$ cat src/rtl/fifo_ser.sv
// fifo_ser: pops words from the upstream FIFO read port and streams them
// out MSB-first on a 1-bit valid/ready link, counting delivered words and failed reads.
module fifo_ser #(
    parameter int unsigned DATA_W = 32,
    parameter int unsigned CNT_W  = 8,
    parameter int unsigned TMO    = 4
) (
    input  logic              clk,
    input  logic              reset_n,
    input  logic              empty,
    input  logic              rd_ack,
    input  logic              rd_err,
    input  logic [DATA_W-1:0] fifo_data,
    output logic              rd_en,
    input  logic              ser_ready,
    output logic              ser_data,
    output logic              ser_valid,
    output logic              ser_last,
    output logic              busy,
    output logic [CNT_W-1:0]  word_cnt,
    output logic [3:0]        err_cnt
);

    localparam int unsigned IDX_W = (DATA_W > 1) ? $clog2(DATA_W) : 1;
    localparam int unsigned TMO_W = (TMO > 1) ? $clog2(TMO) : 1;
    localparam logic [IDX_W-1:0] LAST_IDX = IDX_W'(DATA_W - 1);
    localparam logic [TMO_W-1:0] TMO_LAST = TMO_W'(TMO - 1);

    typedef enum logic [1:0] {
        IDLE,
        REQ,
        WAIT,
        SHIFT
    } state_t;

    state_t             state;
    state_t             state_nxt;
    logic [DATA_W-1:0]  shreg;
    logic [IDX_W-1:0]   bit_idx;
    logic [TMO_W-1:0]   tmo_cnt;

    logic               xfer;
    logic               xfer_last;
    logic               load;
    logic               fail;

    // Ack has priority over err; a read fails on err or on the last timeout cycle.
    always_comb begin
        xfer      = (state == SHIFT) && ser_ready;
        xfer_last = xfer && (bit_idx == LAST_IDX);
        load      = (state == WAIT) && rd_ack;
        fail      = (state == WAIT) && !rd_ack && (rd_err || (tmo_cnt == TMO_LAST));
    end

    always_comb begin
        state_nxt = state;
        case (state)
            IDLE:    if (!empty) state_nxt = REQ;
            REQ:     state_nxt = WAIT;
            WAIT: begin
                if (load)      state_nxt = SHIFT;
                else if (fail) state_nxt = IDLE;
            end
            SHIFT:   if (xfer_last) state_nxt = empty ? IDLE : REQ;
            default: state_nxt = IDLE;
        endcase
    end

    always_ff @(posedge clk or negedge reset_n) begin
        if (!reset_n) begin
            state <= IDLE;
        end else begin
            state <= state_nxt;
        end
    end

    always_ff @(posedge clk or negedge reset_n) begin
        if (!reset_n) begin
            shreg   <= '0;
            bit_idx <= '0;
        end else if (load) begin
            shreg   <= fifo_data;
            bit_idx <= '0;
        end else if (xfer) begin
            shreg   <= {shreg[DATA_W-2:0], 1'b0};
            bit_idx <= bit_idx + 1'b1;
        end
    end

    // REQ always precedes WAIT, so clearing here gives a fresh count on every WAIT entry.
    always_ff @(posedge clk or negedge reset_n) begin
        if (!reset_n) begin
            tmo_cnt <= '0;
        end else if (state == REQ) begin
            tmo_cnt <= '0;
        end else if (state == WAIT) begin
            tmo_cnt <= tmo_cnt + 1'b1;
        end
    end

    always_ff @(posedge clk or negedge reset_n) begin
        if (!reset_n) begin
            word_cnt <= '0;
        end else if (xfer_last) begin
            word_cnt <= word_cnt + 1'b1;
        end
    end

    always_ff @(posedge clk or negedge reset_n) begin
        if (!reset_n) begin
            err_cnt <= '0;
        end else if (fail && (err_cnt != 4'hF)) begin
            err_cnt <= err_cnt + 1'b1;
        end
    end

    always_comb begin
        rd_en     = (state == REQ);
        ser_valid = (state == SHIFT);
        ser_data  = (state == SHIFT) && shreg[DATA_W-1];
        ser_last  = (state == SHIFT) && (bit_idx == LAST_IDX);
        busy      = (state != IDLE);
    end

endmodule

$ cat config.mk
export PLATFORM = asap7
export DESIGN_NAME = fifo_ser
export DESIGN_NICKNAME = d
export VERILOG_FILES = /design/src/rtl/fifo_ser.sv
export SDC_FILE = /design/constraint.sdc
export NUM_CORES = 1
export LEC_CHECK = 0
export ABC_AREA = 1
export BUFFER_PORTS_ARGS = -buffer_cell BUFx2_ASAP7_75t_R
export CAP_MARGIN = 0
export CORE_MARGIN = 3
export CORE_UTILIZATION = 35
export CORNER = BC
export DETAILED_ROUTE_END_ITERATION = 16
export PLACE_DENSITY = 0.58
export SLEW_MARGIN = 15
export SYNTH_ARGS = -nofsm -noshare
export SYNTH_HDL_FRONTEND = slang
export SYNTH_SLANG_ARGS = --single-unit
$ cat constraint.sdc
# times in ps, capacitances in fF
create_clock -name clk -period 280 [get_ports clk]
set_input_delay 56 -clock clk [delete_from_list [all_inputs] [get_ports clk]]
set_output_delay 56 -clock clk [all_outputs]
set_load 5 [all_outputs]
# Word level (Yosys, flattened, before mapping)

Index checks and enable logic that the tools add are counted.

$add $sub $neg: 4
Reductions and logical operators: 15
Equal/unequal tests: 9
Mux-type cells: 12

Operator list:

| operator            | number |
|---|---|
| $mux 32             | 2 |
| $mux 2              | 6 |
| $mux 5              | 2 |
| $add 8x1->8 const B | 1 |
| $logic_and 1x1->1   | 8 |
| $pmux 2 s4          | 1 |
| $eq 2x2->1 const B  | 3 |
| $reduce_bool 2->1   | 3 |
| $add 5x1->5 const B | 1 |
| $eq 5x5->1 const B  | 1 |
| $add 4x1->4 const B | 1 |
| $ne 4x4->1 const B  | 1 |
| $ne 3x3->1 const B  | 1 |
| $reduce_and 3->1    | 1 |
| $add 2x1->2 const B | 1 |
| $eq 2x1->1 const B  | 1 |
| $logic_not 2->1     | 1 |
| $ne 2x1->1 const B  | 1 |
| $ne 2x2->1 const B  | 1 |
| $logic_not 1->1     | 1 |
| $logic_or 1x1->1    | 1 |
| $mux 1              | 1 |

Register bits after elaboration: 53
Output and inout port bits: 17
Input bits: 38

# Longest topological paths before layout

Gate-level depths: netlist of run 1.

Depth in word-level cells: 6
Mapped depth: 8
Mapped depth without buffers: 7

# Least setup slack after synthesis of run 1

OpenSTA, ideal clock, no wires.

Path kind: register to register
From: register state[0]
To: register word_cnt[2]
Path slack: 92.0 ps
Stages on the path, launching flop included: 8
Arrival time: 172.8 ps
Library setup time: 15.2 ps
Path buffers: 0
Required time: 264.8 ps
Cells stage by stage: DFFASRHQNx1 > INVx2 > NAND2x2 > INVx5 > NAND2x2 > NOR2x2 > NAND2x1 > XOR2x1

Longest elaborated chain between the ends: 3

Ends and longest elaborated chain:

| item                   | RTL line | text |
|---|---|---|
| from (decl)            | 36       | `state_t state;` |
| from (signal assigned) | 73       | `state <= state_nxt;` |
| $eq 2x2->1             | --       |  |
| named net ser_valid    | 17       | `output logic ser_valid,` |
| $logic_and 1x1->1      | 49       | `xfer = (state == SHIFT) && ser_ready;` |
| $logic_and 1x1->1      | 50       | `xfer_last = xfer && (bit_idx == LAST_IDX);` |
| to (signal assigned)   | 105      | `word_cnt <= word_cnt + 1'b1;` |
| to (decl)              | 20       | `output logic [CNT_W-1:0] word_cnt,` |

The timed path passes the listed nets, and every way through them passes these cells.
A chain may end at the register's enable or synchronous reset.

# Worst setup path after layout of run 1

From: register state[1]
To: register shreg[21]

Longest elaborated chain between the ends: 3
Elaborated cells between the ends (all ways): 6
Those cells by class: 2 x eq/ne; 1 x mux; 3 x reduce/logical

Ends and longest elaborated chain:

| item                                                | RTL line | text |
|---|---|---|
| $eq 2x2->1, on equally long branches                | 51, 49   |  |
| $logic_and 1x1->1, on equally long branches         | 51, 49   |  |
| $mux 32 / $reduce_bool 2->1 (equally long branches) | --       |  |
| to (signal assigned)                                | 82       | `shreg <= fifo_data;` |
| to (signal assigned)                                | 85       | `shreg <= {shreg[DATA_W-2:0], 1'b0};` |
| to (decl)                                           | 38       | `logic [DATA_W-1:0] shreg;` |

Several ways; a longest one is shown, not always the timed one.

==> impl_results.md, run 1 <==
- Run status: finished, final reports clean
- Setup violators final: 0
- Gates resized, CTS repair: 0
- Syn_area_per_cell: 0.153 um^2
- DRT Wirelength: 888 um
- CTS tree: done
- Reg2reg setup slack: 38 ps
- Die extent in x: 16.9 um
- Root Buffer: BUFx4
- Worst slack at placement: 41.0 ps
- CP max stage cell: DFFASRHQNx1
- Synth cell types: 32
- Layout Area Growth over Synthesis: 20.8%
- CP Max Fanout: 17
- Util after Layout: 43.9%
- Initial cell density of the core: 36.4%
- Final Critical Period: 242 ps
- CTS Hold Bufs: 0
- CP required: 311 ps
- CTS clock-pin slew for the worst setup and hold paths: 21 ps
- Largest net degree at the start of global routing: 54
- Worst Setup Path Type: reg2reg
- Cell Pwr Density: 24,500 nW/um^2
- Num CTS Buffers: 5
- GRT Util Overall: 3.69%
- Slew @ Worst Pin: 177 ps
- CP top delay family: simple AND/OR/NAND/NOR gates
- Core Area: 114 um^2
- Hold path startpoint: fifo_data[2]
- TritonRoute pass-1 iters: 4
- Post-Place Cell Area: 49.1 um^2
- Share of cells above drive strength 1: 24.5%
- Top FF cell, synth: DFFASRHQNx1
- GP Congestion: 0.497
- Data arrival, critical path: 273 ps
- Leak Pwr: 0.0228 uW
- Clock sinks: 53
- First-pass GRT wire length: 1340 um
- M4 usage: 2.52%
- M2 wire length: 358 um
- Rows: 39
- Tcrit/Tclk final: 86.5%
- DR iter-0 viols: 50
- FFs w/ async S/R, synth: 100%
- Setup slack after layout: 37.8 ps
- Crit path capture type: register
- Worst R2R Start: state[1]$_DFFE_PN0P_
- Fin area: 50.0 um^2
- Global routing's busiest layer: M2
- Post-synthesis cell count: 271
- Startpoint types: register
- Max_cap viols: 0
- Synth Warn #: 1
- Highest clock rate: 4130 MHz
- Antenna Cells: 0
- Synthesized flop and latch total: 53
- Final setup skew: 2.37 ps
- Hold slack final: 20.4 ps
- IO Port Bufs: 54
- Hold Vio Cnt, Final: 0
- CP dominant cell by count: NOR2x2
- Hold Crit Class: in2reg
- FILL cells: 603
- WL M3: 362 um
- Worst slew margin: 44.5%
- Register area share after synthesis: 48.6%
- Post-layout net count: 416
- Crit path cell chain: NOR2x2, NAND2x1, INVx2, NOR2x2, INVx3, OAI22x1
- Unrepaired setup endpoints after global routing: false
- # Post-CTS Setup Buffers: 0
- M2 GRT Util: 8.28%
- Io pins: 55
- Die ar.: 285 um^2
- Die boundary height: 16.9 um
- Synthesized area: 41.4 um^2
- Max clock buf depth: 2
- Worst VDD drop: 0.00873 V
- Total congestion overflow: 0
- Crit-path max cell delay: 71 ps
- Worst-skew pair later-pin latency: 43 ps
- Detailed Place HPWL: 663 um
- Antenna viol nets, final: 0
- Setup crit start: state[1]$_DFFE_PN0P_
- Max Slew Vio Count: 0
- DRC: 0
- M4 WL post-DR: 114 um
- GR Util M3: 5.88%
- CTS H-Tree Depth: 2
- Vias in the first global route: 2,543
- Via count: 2,704
- Setup TNS: 0 ps
- DR vias/cell: 5.92
- Buffers & Inverters on Critical Path: 2
- Wire length per cell: 1.94 um
## worst paths after layout
check	end	cells past startpoint
min	shreg[2]$_DFFE_PN0P_	3
max	shreg[21]$_DFFE_PN0P_	6
min in group asynchronous	word_cnt[4]$_DFFE_PN0P_	1
min reg2reg	shreg[20]$_DFFE_PN0P_	1
max reg2reg	shreg[21]$_DFFE_PN0P_	6
max in group asynchronous	shreg[13]$_DFFE_PN0P_	1
## cells by family after synthesis
logic type             after synthesis  share of synthesized area, %
AND/OR/NAND/NOR                     55                          13.6
other                                1                         0.106
flip-flops                          53                          48.6
XOR/XNOR                             9                          3.56
buffers and inverters               66                          8.88
AO/OA/AOI/OAI                       87                          25.3
## flip-flops by register name (all words and copies together), names as in the netlist
signal,cells
bit_idx,5
err_cnt,4
shreg,32
state,2
tmo_cnt,2
word_cnt,8
## per-layer routing
| layer | up-vias | share of wire (%) |
|---|---|---|
| M2 | 1515 | 40 |
| M3 | 118 | 41 |
| M1 | 1037 | - |
| M6 | 0 | 0 |
| M7 | - | 0 |
| M5 | 0 | 5.9 |
| M4 | 34 | 13 |
## through the flow
step,total power [uW],std cells
floorplan,1000,323
global placement,1070,449
detailed placement,1080,449
CTS,1230,457
global route,1270,457
finish,1220,457
## where the power goes
part	switching (uW)	total, uW	internal [uW]
clock	90.2	156	65.7
sequential	98.1	510	412
combinational	340	558	218
total	528	1220	696
## worst register-to-register path, stage delays in order, from the launching register on
cell and delay [ps]:
DFFASRHQNx1 71, NOR2x2 25, NAND2x1 35, INVx2 16
NOR2x2 27, INVx3 34, OAI22x1 21
## cell usage after synthesis, drive strengths merged, types with 2 or more instances
library cell | count | share of area, %
AOI22 | 17 | 6.0
OA21 | 4 | 0.99
AOI21 | 3 | 0.85
DFFASRHQN | 53 | 49
AND2 | 4 | 0.85
OAI21 | 28 | 7.9
OAI22 | 15 | 5.3
NOR2 | 16 | 3.8
INV | 56 | 6.3
XOR2 | 8 | 3.2
BUF | 10 | 2.6
AO21 | 19 | 4.0
NOR3 | 2 | 0.78
NAND3 | 3 | 1.5
NAND2 | 21 | 4.7
AND3 | 7 | 1.5
## final cells by class
type	count	area [um^2]	share of cell area, %
clock buffers	7	0.758	1.52
clock inverters	1	0.0729	0.146
inverters	56	2.61	5.22
multi-input cells	151	17.6	35.2
flip-flops and latches	53	20.1	40.2
well taps	78	2.27	4.55
tie cells	53	2.32	4.64
repair buffers	58	4.29	8.58
## cell usage in the layout, fill, tap and decap left out
cell type	n
TIEHIx1	53
INVx1	51
NOR2x1	13
XNOR2x2	1
NAND2x2	2
BUFx3	4
INVx4	1
NAND3x1	2
OR4x1	1
AND2x2	4
INVx3	2
AND3x1	7
INVx5	1
INVx2	2
OA21x2	4
NOR2x2	3
BUFx8	1
BUFx2	55
NOR3x1	2
OAI21x1	28
BUFx4	5
DFFASRHQNx1	53
NAND2x1	19
AO21x1	19
OR2x2	1
XOR2x1	2
AOI22x1	17
AOI21x1	3
AO22x1	1
NAND3x2	1
OAI22x1	15
XOR2x2	6
Power figures use the tool's default switching activity.
==> run 2: changes to the inputs <==
CAP_MARGIN = 10   (was 0)
PLACE_DENSITY = 0.6   (was 0.58)
==> impl_results.md, run 2 (same netlist as run 1, synthesis figures left out) <==
- GP Congestion: 0.506 (was 0.497)
- Highest clock rate: 4310 MHz (was 4130 MHz)
- Cell Pwr Density: 24,500 nW/um^2 (about the same)
- Crit-path max cell delay: 53 ps (was 71 ps)
- Detailed Place HPWL: 647 um (was 663 um)
- Crit path cell chain: NOR3x1, NAND2x1, NOR2x1, BUFx2 (was NOR2x2, NAND2x1, INVx2, NOR2x2, INVx3, OAI22x1)
- Total Power: 1220 uW (about the same)
- Share of cells above drive strength 1: 24.3% (was 24.5%)
- Antenna viol nets, final: 0 (unchanged)
- Slew @ Worst Pin: 200 ps (was 177 ps)
- Antenna Cells: 0 (unchanged)
- Worst slack at placement: 56.2 ps (was 41.0 ps)
- # Post-CTS Setup Buffers: 0 (unchanged)
- Worst Setup Path Type: reg2out (was reg2reg)
- Setup violators final: 0 (unchanged)
- Largest net degree at the start of global routing: 54 (unchanged)
- Rows: 39 (unchanged)
- CTS clock-pin slew for the worst setup and hold paths: 22 ps (was 21 ps)
- Worst-skew pair later-pin latency: 43 ps (about the same)
- Worst slew margin: 37.4% (was 44.5%)
- GRT Util Overall: 3.63% (was 3.69%)
- CP required: 224 ps (was 311 ps)
- CTS Hold Bufs: 0 (unchanged)
- Num CTS Buffers: 5 (unchanged)
- Root Buffer: BUFx4 (unchanged)
- CP Max Fanout: 3 (was 17)
- Hold Vio Cnt, Final: 0 (unchanged)
- Wire length per cell: 1.86 um (was 1.94 um)
- Leak Pwr: 0.0228 uW (about the same)
- Die boundary height: 16.9 um (unchanged)
- TritonRoute pass-1 iters: 4 (unchanged)
- Max Slew Vio Count: 0 (unchanged)
- WL M3: 349 um (was 362 um)
- Clock sinks: 53 (unchanged)
- First-pass GRT wire length: 1330 um (was 1340 um)
- Post-layout net count: 416 (unchanged)
- Gates resized, CTS repair: 0 (unchanged)
- Largest register FFs: 32 (unchanged)
- Via count: 2,693 (was 2,704)
- Max_cap viols: 0 (unchanged)
- Setup TNS: 0 ps (unchanged)
- Tcrit/Tclk final: 82.9% (was 86.5%)
- Final setup skew: 2.56 ps (was 2.37 ps)
- Unrepaired setup endpoints after global routing: false (unchanged)
- Die extent in x: 16.9 um (unchanged)
- Run status: finished, final reports clean (unchanged)
- Die ar.: 285 um^2 (unchanged)
- DR vias/cell: 5.91 (was 5.92)
- Data arrival, critical path: 176 ps (was 273 ps)
- Layout Area Growth over Synthesis: 20.8% (about the same)
- Top sig layer: M5 (unchanged)
- Worst VDD drop: 0.00808 V (was 0.00873 V)
- Io pins: 55 (unchanged)
- DRC: 0 (unchanged)
- Setup slack after layout: 47.8 ps (was 37.8 ps)
- Vias in the first global route: 2,588 (was 2,543)
- Startpoint types: register (unchanged)
- Initial cell density of the core: 36.4% (unchanged)
- M2 wire length: 323 um (was 358 um)
- Final Critical Period: 232 ps (was 242 ps)
- Total congestion overflow: 0 (unchanged)
- Biggest register: shreg (unchanged)
- IO Port Bufs: 54 (unchanged)
- CTS H-Tree Depth: 2 (unchanged)
- Hold Crit Class: in2reg (unchanged)
- CP max stage cell: DFFASRHQNx1 (unchanged)
- Largest regs: shreg x32, word_cnt x8, bit_idx x5 (unchanged)
- Max clock buf depth: 2 (unchanged)
- Commonest non-fill, non-tap cell in the layout: BUFx2 (unchanged)
- DR iter-0 viols: 66 (was 50)
- Core Area: 114 um^2 (unchanged)
- CTS tree: done (unchanged)
- Crit path capture type: output port (was register)
- M4 WL post-DR: 109 um (was 114 um)
- DRT Wirelength: 849 um (was 888 um)
- Commonest cells after routing, fill and taps aside: BUFx2 (54), DFFASRHQNx1 (53), TIEHIx1 (53) (was BUFx2 (55), DFFASRHQNx1 (53), TIEHIx1 (53))
-- run 2: cell types whose count changed in the layout (fill, tap and decap cells not counted) --
cell    before  now
BUFx2       55   54
BUFx8        1    0
BUFx12       0    1
-- run 2: cell type report --
class / instances / area, um^2
Sequential cell: 53 / 20.1
Tap cell: 78 / 2.27
Inverter: 56 / 2.61
Clock inverter: 1 / 0.0729
Fill cell: 611 / 63.8
Timing Repair Buffer: 58 / 4.29
Multi-Input combinational cell: 151 / 17.6
Clock buffer: 6 / 0.744
Tie cell: 53 / 2.32
-- run 2: path summary, 6_finish.rpt --
path                                        start                     end  slack [ps]  cells past startpoint
max in group asynchronous                 reset_n  err_cnt[3]$_DFFE_PN0P_         196                      1
hold / removal                      fifo_data[23]   shreg[23]$_DFFE_PN0P_          21                      3
hold reg to reg             shreg[20]$_DFFE_PN0P_   shreg[20]$_DFFE_PN0P_          38                      1
setup reg to reg             state[1]$_DFFE_PN0P_  bit_idx[3]$_DFFE_PN0P_          54                      7
setup / recovery           bit_idx[3]$_DFFE_PN0P_                ser_last          48                      4
min in group asynchronous                 reset_n   shreg[24]$_DFFE_PN0P_          33                      1
-- run 2: report_power, final --
part	internal, uW	switching, uW	total, uW	leakage (uW)
Sequential	412	96.7	509	0.00596
Combinational	218	339	557	0.0162
Clock	69.3	88.6	158	0.000658
Total	699	525	1220	0.0228
-- run 2: routing by layer --
metal | GRT usage [%] | up-vias
M1 | - | 1034
M2 | 7.70 | 1494
M3 | 6.19 | 125
M4 | 2.23 | 40
M5 | 1.85 | 0
M6 | 0 | 0
M7 | 0 | -
-- run 2: critical path, delay by kind of cell, from the launching register on --
kind                   cells  cell delay (ps)
buffers and inverters      1               21
flip-flops                 1               53
AND/OR/NAND/NOR            3               57
-- run 2: stage by stage --
step	instance area, um^2	util [%]	instances	hold WS [ps]
6_report	50.0	43.9	456	20.9
5_1_grt	50.0	43.9	456	18.9
3_5_place_dp	49.1	43.2	449	37.5
3_3_place_gp	49.1	43.2	449	37.8
4_1_cts	50.0	43.9	456	20.4
2_1_floorplan	43.7	-	323	36.2
==> run 3: changes to the inputs <==
ABC_AREA = 0   (was 1)
PLACE_DENSITY = 0.62   (was 0.6)
clock period = 190 ps   (was 280 ps; I/O delays follow)
==> impl_results.md, run 3 <==
- FILL cells: 562 (was 611)
- Synthesized flop and latch total: 53 (unchanged)
- Simple-Gate Fraction of Synth Area: 10.1% (was 13.6%)
- Register area share after synthesis: 53.5% (was 48.6%)
- TritonRoute pass-1 iters: 4 (unchanged)
- Highest clock rate: 5150 MHz
- Clock sinks: 53 (unchanged)
- Startpoint types: register (unchanged)
- CTS tree: done (unchanged)
- CP Max Fanout: 2 (was 3)
- Most frequent cell after synthesis: DFFASRHQNx1 (unchanged)
- Commonest cells after routing, fill and taps aside: BUFx2 (58), DFFASRHQNx1 (53), TIEHIx1 (53) (was BUFx2 (54), DFFASRHQNx1 (53), TIEHIx1 (53))
- Synth top cells by count: DFFASRHQNx1 (53), INVx1 (52), AO21x1 (31), AO32x1 (29), BUFx2 (10) (was DFFASRHQNx1 (53), INVx1 (51), OAI21x1 (28), AO21x1 (19), NAND2x1 (19))
- CTS clock-pin slew for the worst setup and hold paths: 34 ps (was 22 ps)
- Max clock buf depth: 2 (unchanged)
- Hold Vio Cnt, Final: 0 (unchanged)
- Hold Crit Class: in2async (was in2reg)
- Setup crit start: bit_idx[2]$_DFFE_PN0P_ (was bit_idx[3]$_DFFE_PN0P_)
- GRT Util Overall: 3.80% (was 3.63%)
- Setup violators final: 2 (was 0)
- Antenna viol nets, final: 0 (unchanged)
- Worst R2R Start: bit_idx[3]$_DFFE_PN0P_ (was state[1]$_DFFE_PN0P_)
- Syn_area_per_cell: 0.150 um^2 (was 0.153 um^2)
- Num CTS Buffers: 5 (unchanged)
- DRC: 0 (unchanged)
- R2R depth: 4 (was 7)
- Synth Warn #: 1 (unchanged)
- Crit-path max cell delay: 47 ps (was 53 ps)
- Largest register FFs: 32 (unchanged)
- Largest area contributor in the netlist: DFFASRHQNx1 (unchanged)
- Reg2reg setup slack: 3 ps (was 54 ps)
- Tcrit/Tclk final: 102%
- Via count: 2,747 (was 2,693)
- Post-layout net count: 414 (was 416)
- CP required: 152 ps (was 224 ps)
- Cell Pwr Density: 40,600 nW/um^2 (was 24,500 nW/um^2)
- Io pins: 55 (unchanged)
- Post-synthesis compound-gate area fraction: 21.3% (was 25.3%)
- Fin cells: 451 (was 456)
- CP max stage cell: DFFASRHQNx1 (unchanged)
- Die extent in x: 16.4 um (was 16.9 um)
- Die ar.: 268 um^2 (was 285 um^2)
- Crit path cell chain: OR5x1, NOR2x1, BUFx3 (was NOR3x1, NAND2x1, NOR2x1, BUFx2)
- Crit path to: ser_last (unchanged)
- Total congestion overflow: 0 (unchanged)
- First-pass GRT wire length: 1310 um (was 1330 um)
- Rows: 37 (was 39)
- Biggest register: shreg (unchanged)
- Adder-cell area share of the yosys netlist: 0% (unchanged)
- Crit path capture type: output port (unchanged)
- Max_cap viols: 0 (unchanged)
- Post-synthesis cell count: 251 (was 271)
- Share of cells above drive strength 1: 31.3% (was 24.3%)
- Max Slew Vio Count: 0 (unchanged)
- Data arrival, critical path: 156 ps (was 176 ps)
- DRT Wirelength: 843 um (was 849 um)
- Detailed Place HPWL: 629 um (was 647 um)
- Largest net degree at the start of global routing: 36 (was 54)
- Worst-skew pair later-pin latency: 44 ps (was 43 ps)
- Failing checks: negative setup slack
- Wire length per cell: 1.87 um (was 1.86 um)
- Top cells by area, synth: DFFASRHQNx1 (53%), AO32x1 (9.0%), AO21x1 (7.2%) (was DFFASRHQNx1 (49%), OAI21x1 (7.9%), AOI22x1 (6.0%))
- Largest regs: shreg x32, word_cnt x8, bit_idx x5 (unchanged)
- Root Buffer: BUFx2 (was BUFx4)
- IO Port Bufs: 54 (unchanged)
- DR vias/cell: 6.09 (was 5.91)
- Layout Area Growth over Synthesis: 29.4% (was 20.8%)
- Unrepaired setup endpoints after global routing: true (was false)
- Synth cell types: 30 (was 32)
- Worst slew margin: 80.6% (was 37.4%)
- Multi-input gate area: 14.0 um^2 (was 17.6 um^2)
- GP Congestion: 0.524 (was 0.506)
- FF/Latch Area: 20.1 um^2 (unchanged)
- Core Area: 103 um^2 (was 114 um^2)
- Top FF cell, synth: DFFASRHQNx1 (unchanged)
- Final setup skew: 4.66 ps (was 2.56 ps)
- FFs w/ async S/R, synth: 100% (unchanged)
- Reg-to-reg endpoint: word_cnt[4]$_DFFE_PN0P_ (was bit_idx[3]$_DFFE_PN0P_)
- Slew @ Worst Pin: 62.2 ps (was 200 ps)
- Setup slack after layout: -4.30 ps (was 47.8 ps)
- XOR/XNOR Fraction of Synth Area: 5.28% (was 3.56%)
- Worst VDD drop: 0.00972 V (was 0.00808 V)
- Commonest non-fill, non-tap cell in the layout: BUFx2 (unchanged)
- Placed insts: 433 (was 449)
- Worst slack at placement: 5.44 ps (was 56.2 ps)
- Run status: finished with violations (was finished, final reports clean)
- Synth top area share: 53.5% (was 48.6%)
- Leak Pwr: 0.0240 uW (was 0.0228 uW)
- Antenna Cells: 0 (unchanged)
- Final Critical Period: 194 ps
- Vias in the first global route: 2,546 (was 2,588)
- Die boundary height: 16.4 um (was 16.9 um)
- CTS H-Tree Depth: 2 (unchanged)
- DR iter-0 viols: 112 (was 66)
- Initial cell density of the core: 36.5% (was 36.4%)
- Largest family of logic cells by synthesized area: compound AO/OA/AOI/OAI gates (unchanged)
- Synthesized area: 37.6 um^2 (was 41.4 um^2)
- Worst Setup Path Type: reg2out (unchanged)
[run 3: worst min path at each step]
| stage | startpoint | endpoint | slack, ps | depth (start not counted) |
|---|---|---|---|---|
| floorplan | reset_n | bit_idx[0]$_DFFE_PN0P_ | 21 | 0 |
| global placement | shreg[19]$_DFFE_PN0P_ | shreg[20]$_DFFE_PN0P_ | 39 | 1 |
| detailed placement | shreg[19]$_DFFE_PN0P_ | shreg[20]$_DFFE_PN0P_ | 40 | 1 |
| CTS | fifo_data[21] | shreg[21]$_DFFE_PN0P_ | 2 | 2 |
| global route | fifo_data[22] | shreg[22]$_DFFE_PN0P_ | 2 | 2 |
| finish | reset_n | shreg[3]$_DFFE_PN0P_ | 7 | 2 |
[run 3: final cells by class]
| class | count | area share [%] |
|---|---|---|
| repair buffers | 82 | 14.0 |
| multi-input cells | 128 | 28.7 |
| inverters | 53 | 4.92 |
| well taps | 74 | 4.44 |
| tie cells | 53 | 4.77 |
| clock buffers | 8 | 1.86 |
| flip-flops and latches | 53 | 41.3 |
[run 3: metal layers]
layer	wire length [um]	GRT usage (%)	vias up
M6	0	0	0
M3	375	6.61	145
M7	0	0	-
M4	80	1.86	50
M5	91	2.56	0
M1	-	-	1053
M2	296	7.85	1499
[run 3: through the flow]
step	setup TNS, ps	utilization (%)	hold WS (ps)	instance area, um^2	total power, uW
6_report	-5.85	47.2	7.23	48.6	1970
5_1_grt	-23.3	47.2	2.08	48.6	2050
4_1_cts	-10.4	46.5	1.61	47.9	1950
3_5_place_dp	0	45.0	39.7	46.4	1670
3_3_place_gp	0	45.0	39.4	46.4	1670
2_1_floorplan	0	-	21.1	39.8	1480
[run 3: kinds of logic (layout without fill, tap and decap cells)]
logic type	after synthesis	in the layout
compound gates	76	76
buf+inv	69	143
flops	53	53
simple gates	40	40
xor+xnor	12	12
other cells	1	53
[run 3: repair_timing]
| action | 4_1_cts | 5_1_grt |
|---|---|---|
| setup buffers | 4 | 5 |
| pin swaps | 2 | 6 |
| hold buffers | 1 | 2 |
| setup endpoints to repair | 4 | 27 |
| resized for setup | 15 | 4 |
| endpoints found under the hold margin | 18 | 2 |
[run 3: power by group]
group / total, uW / switching [uW] / internal [uW] / leakage (uW)
clock: 245 / 131 / 114 / 0.000718
combinational: 1030 / 523 / 511 / 0.0173
sequential: 694 / 81.8 / 612 / 0.00599
[run 3: worst max-delay path: cells and delay by family, from the launching register on]
family	cells	cell delay [ps]
buffers and inverters	1	17
AND/OR/NAND/NOR	2	48
flip-flops	1	47
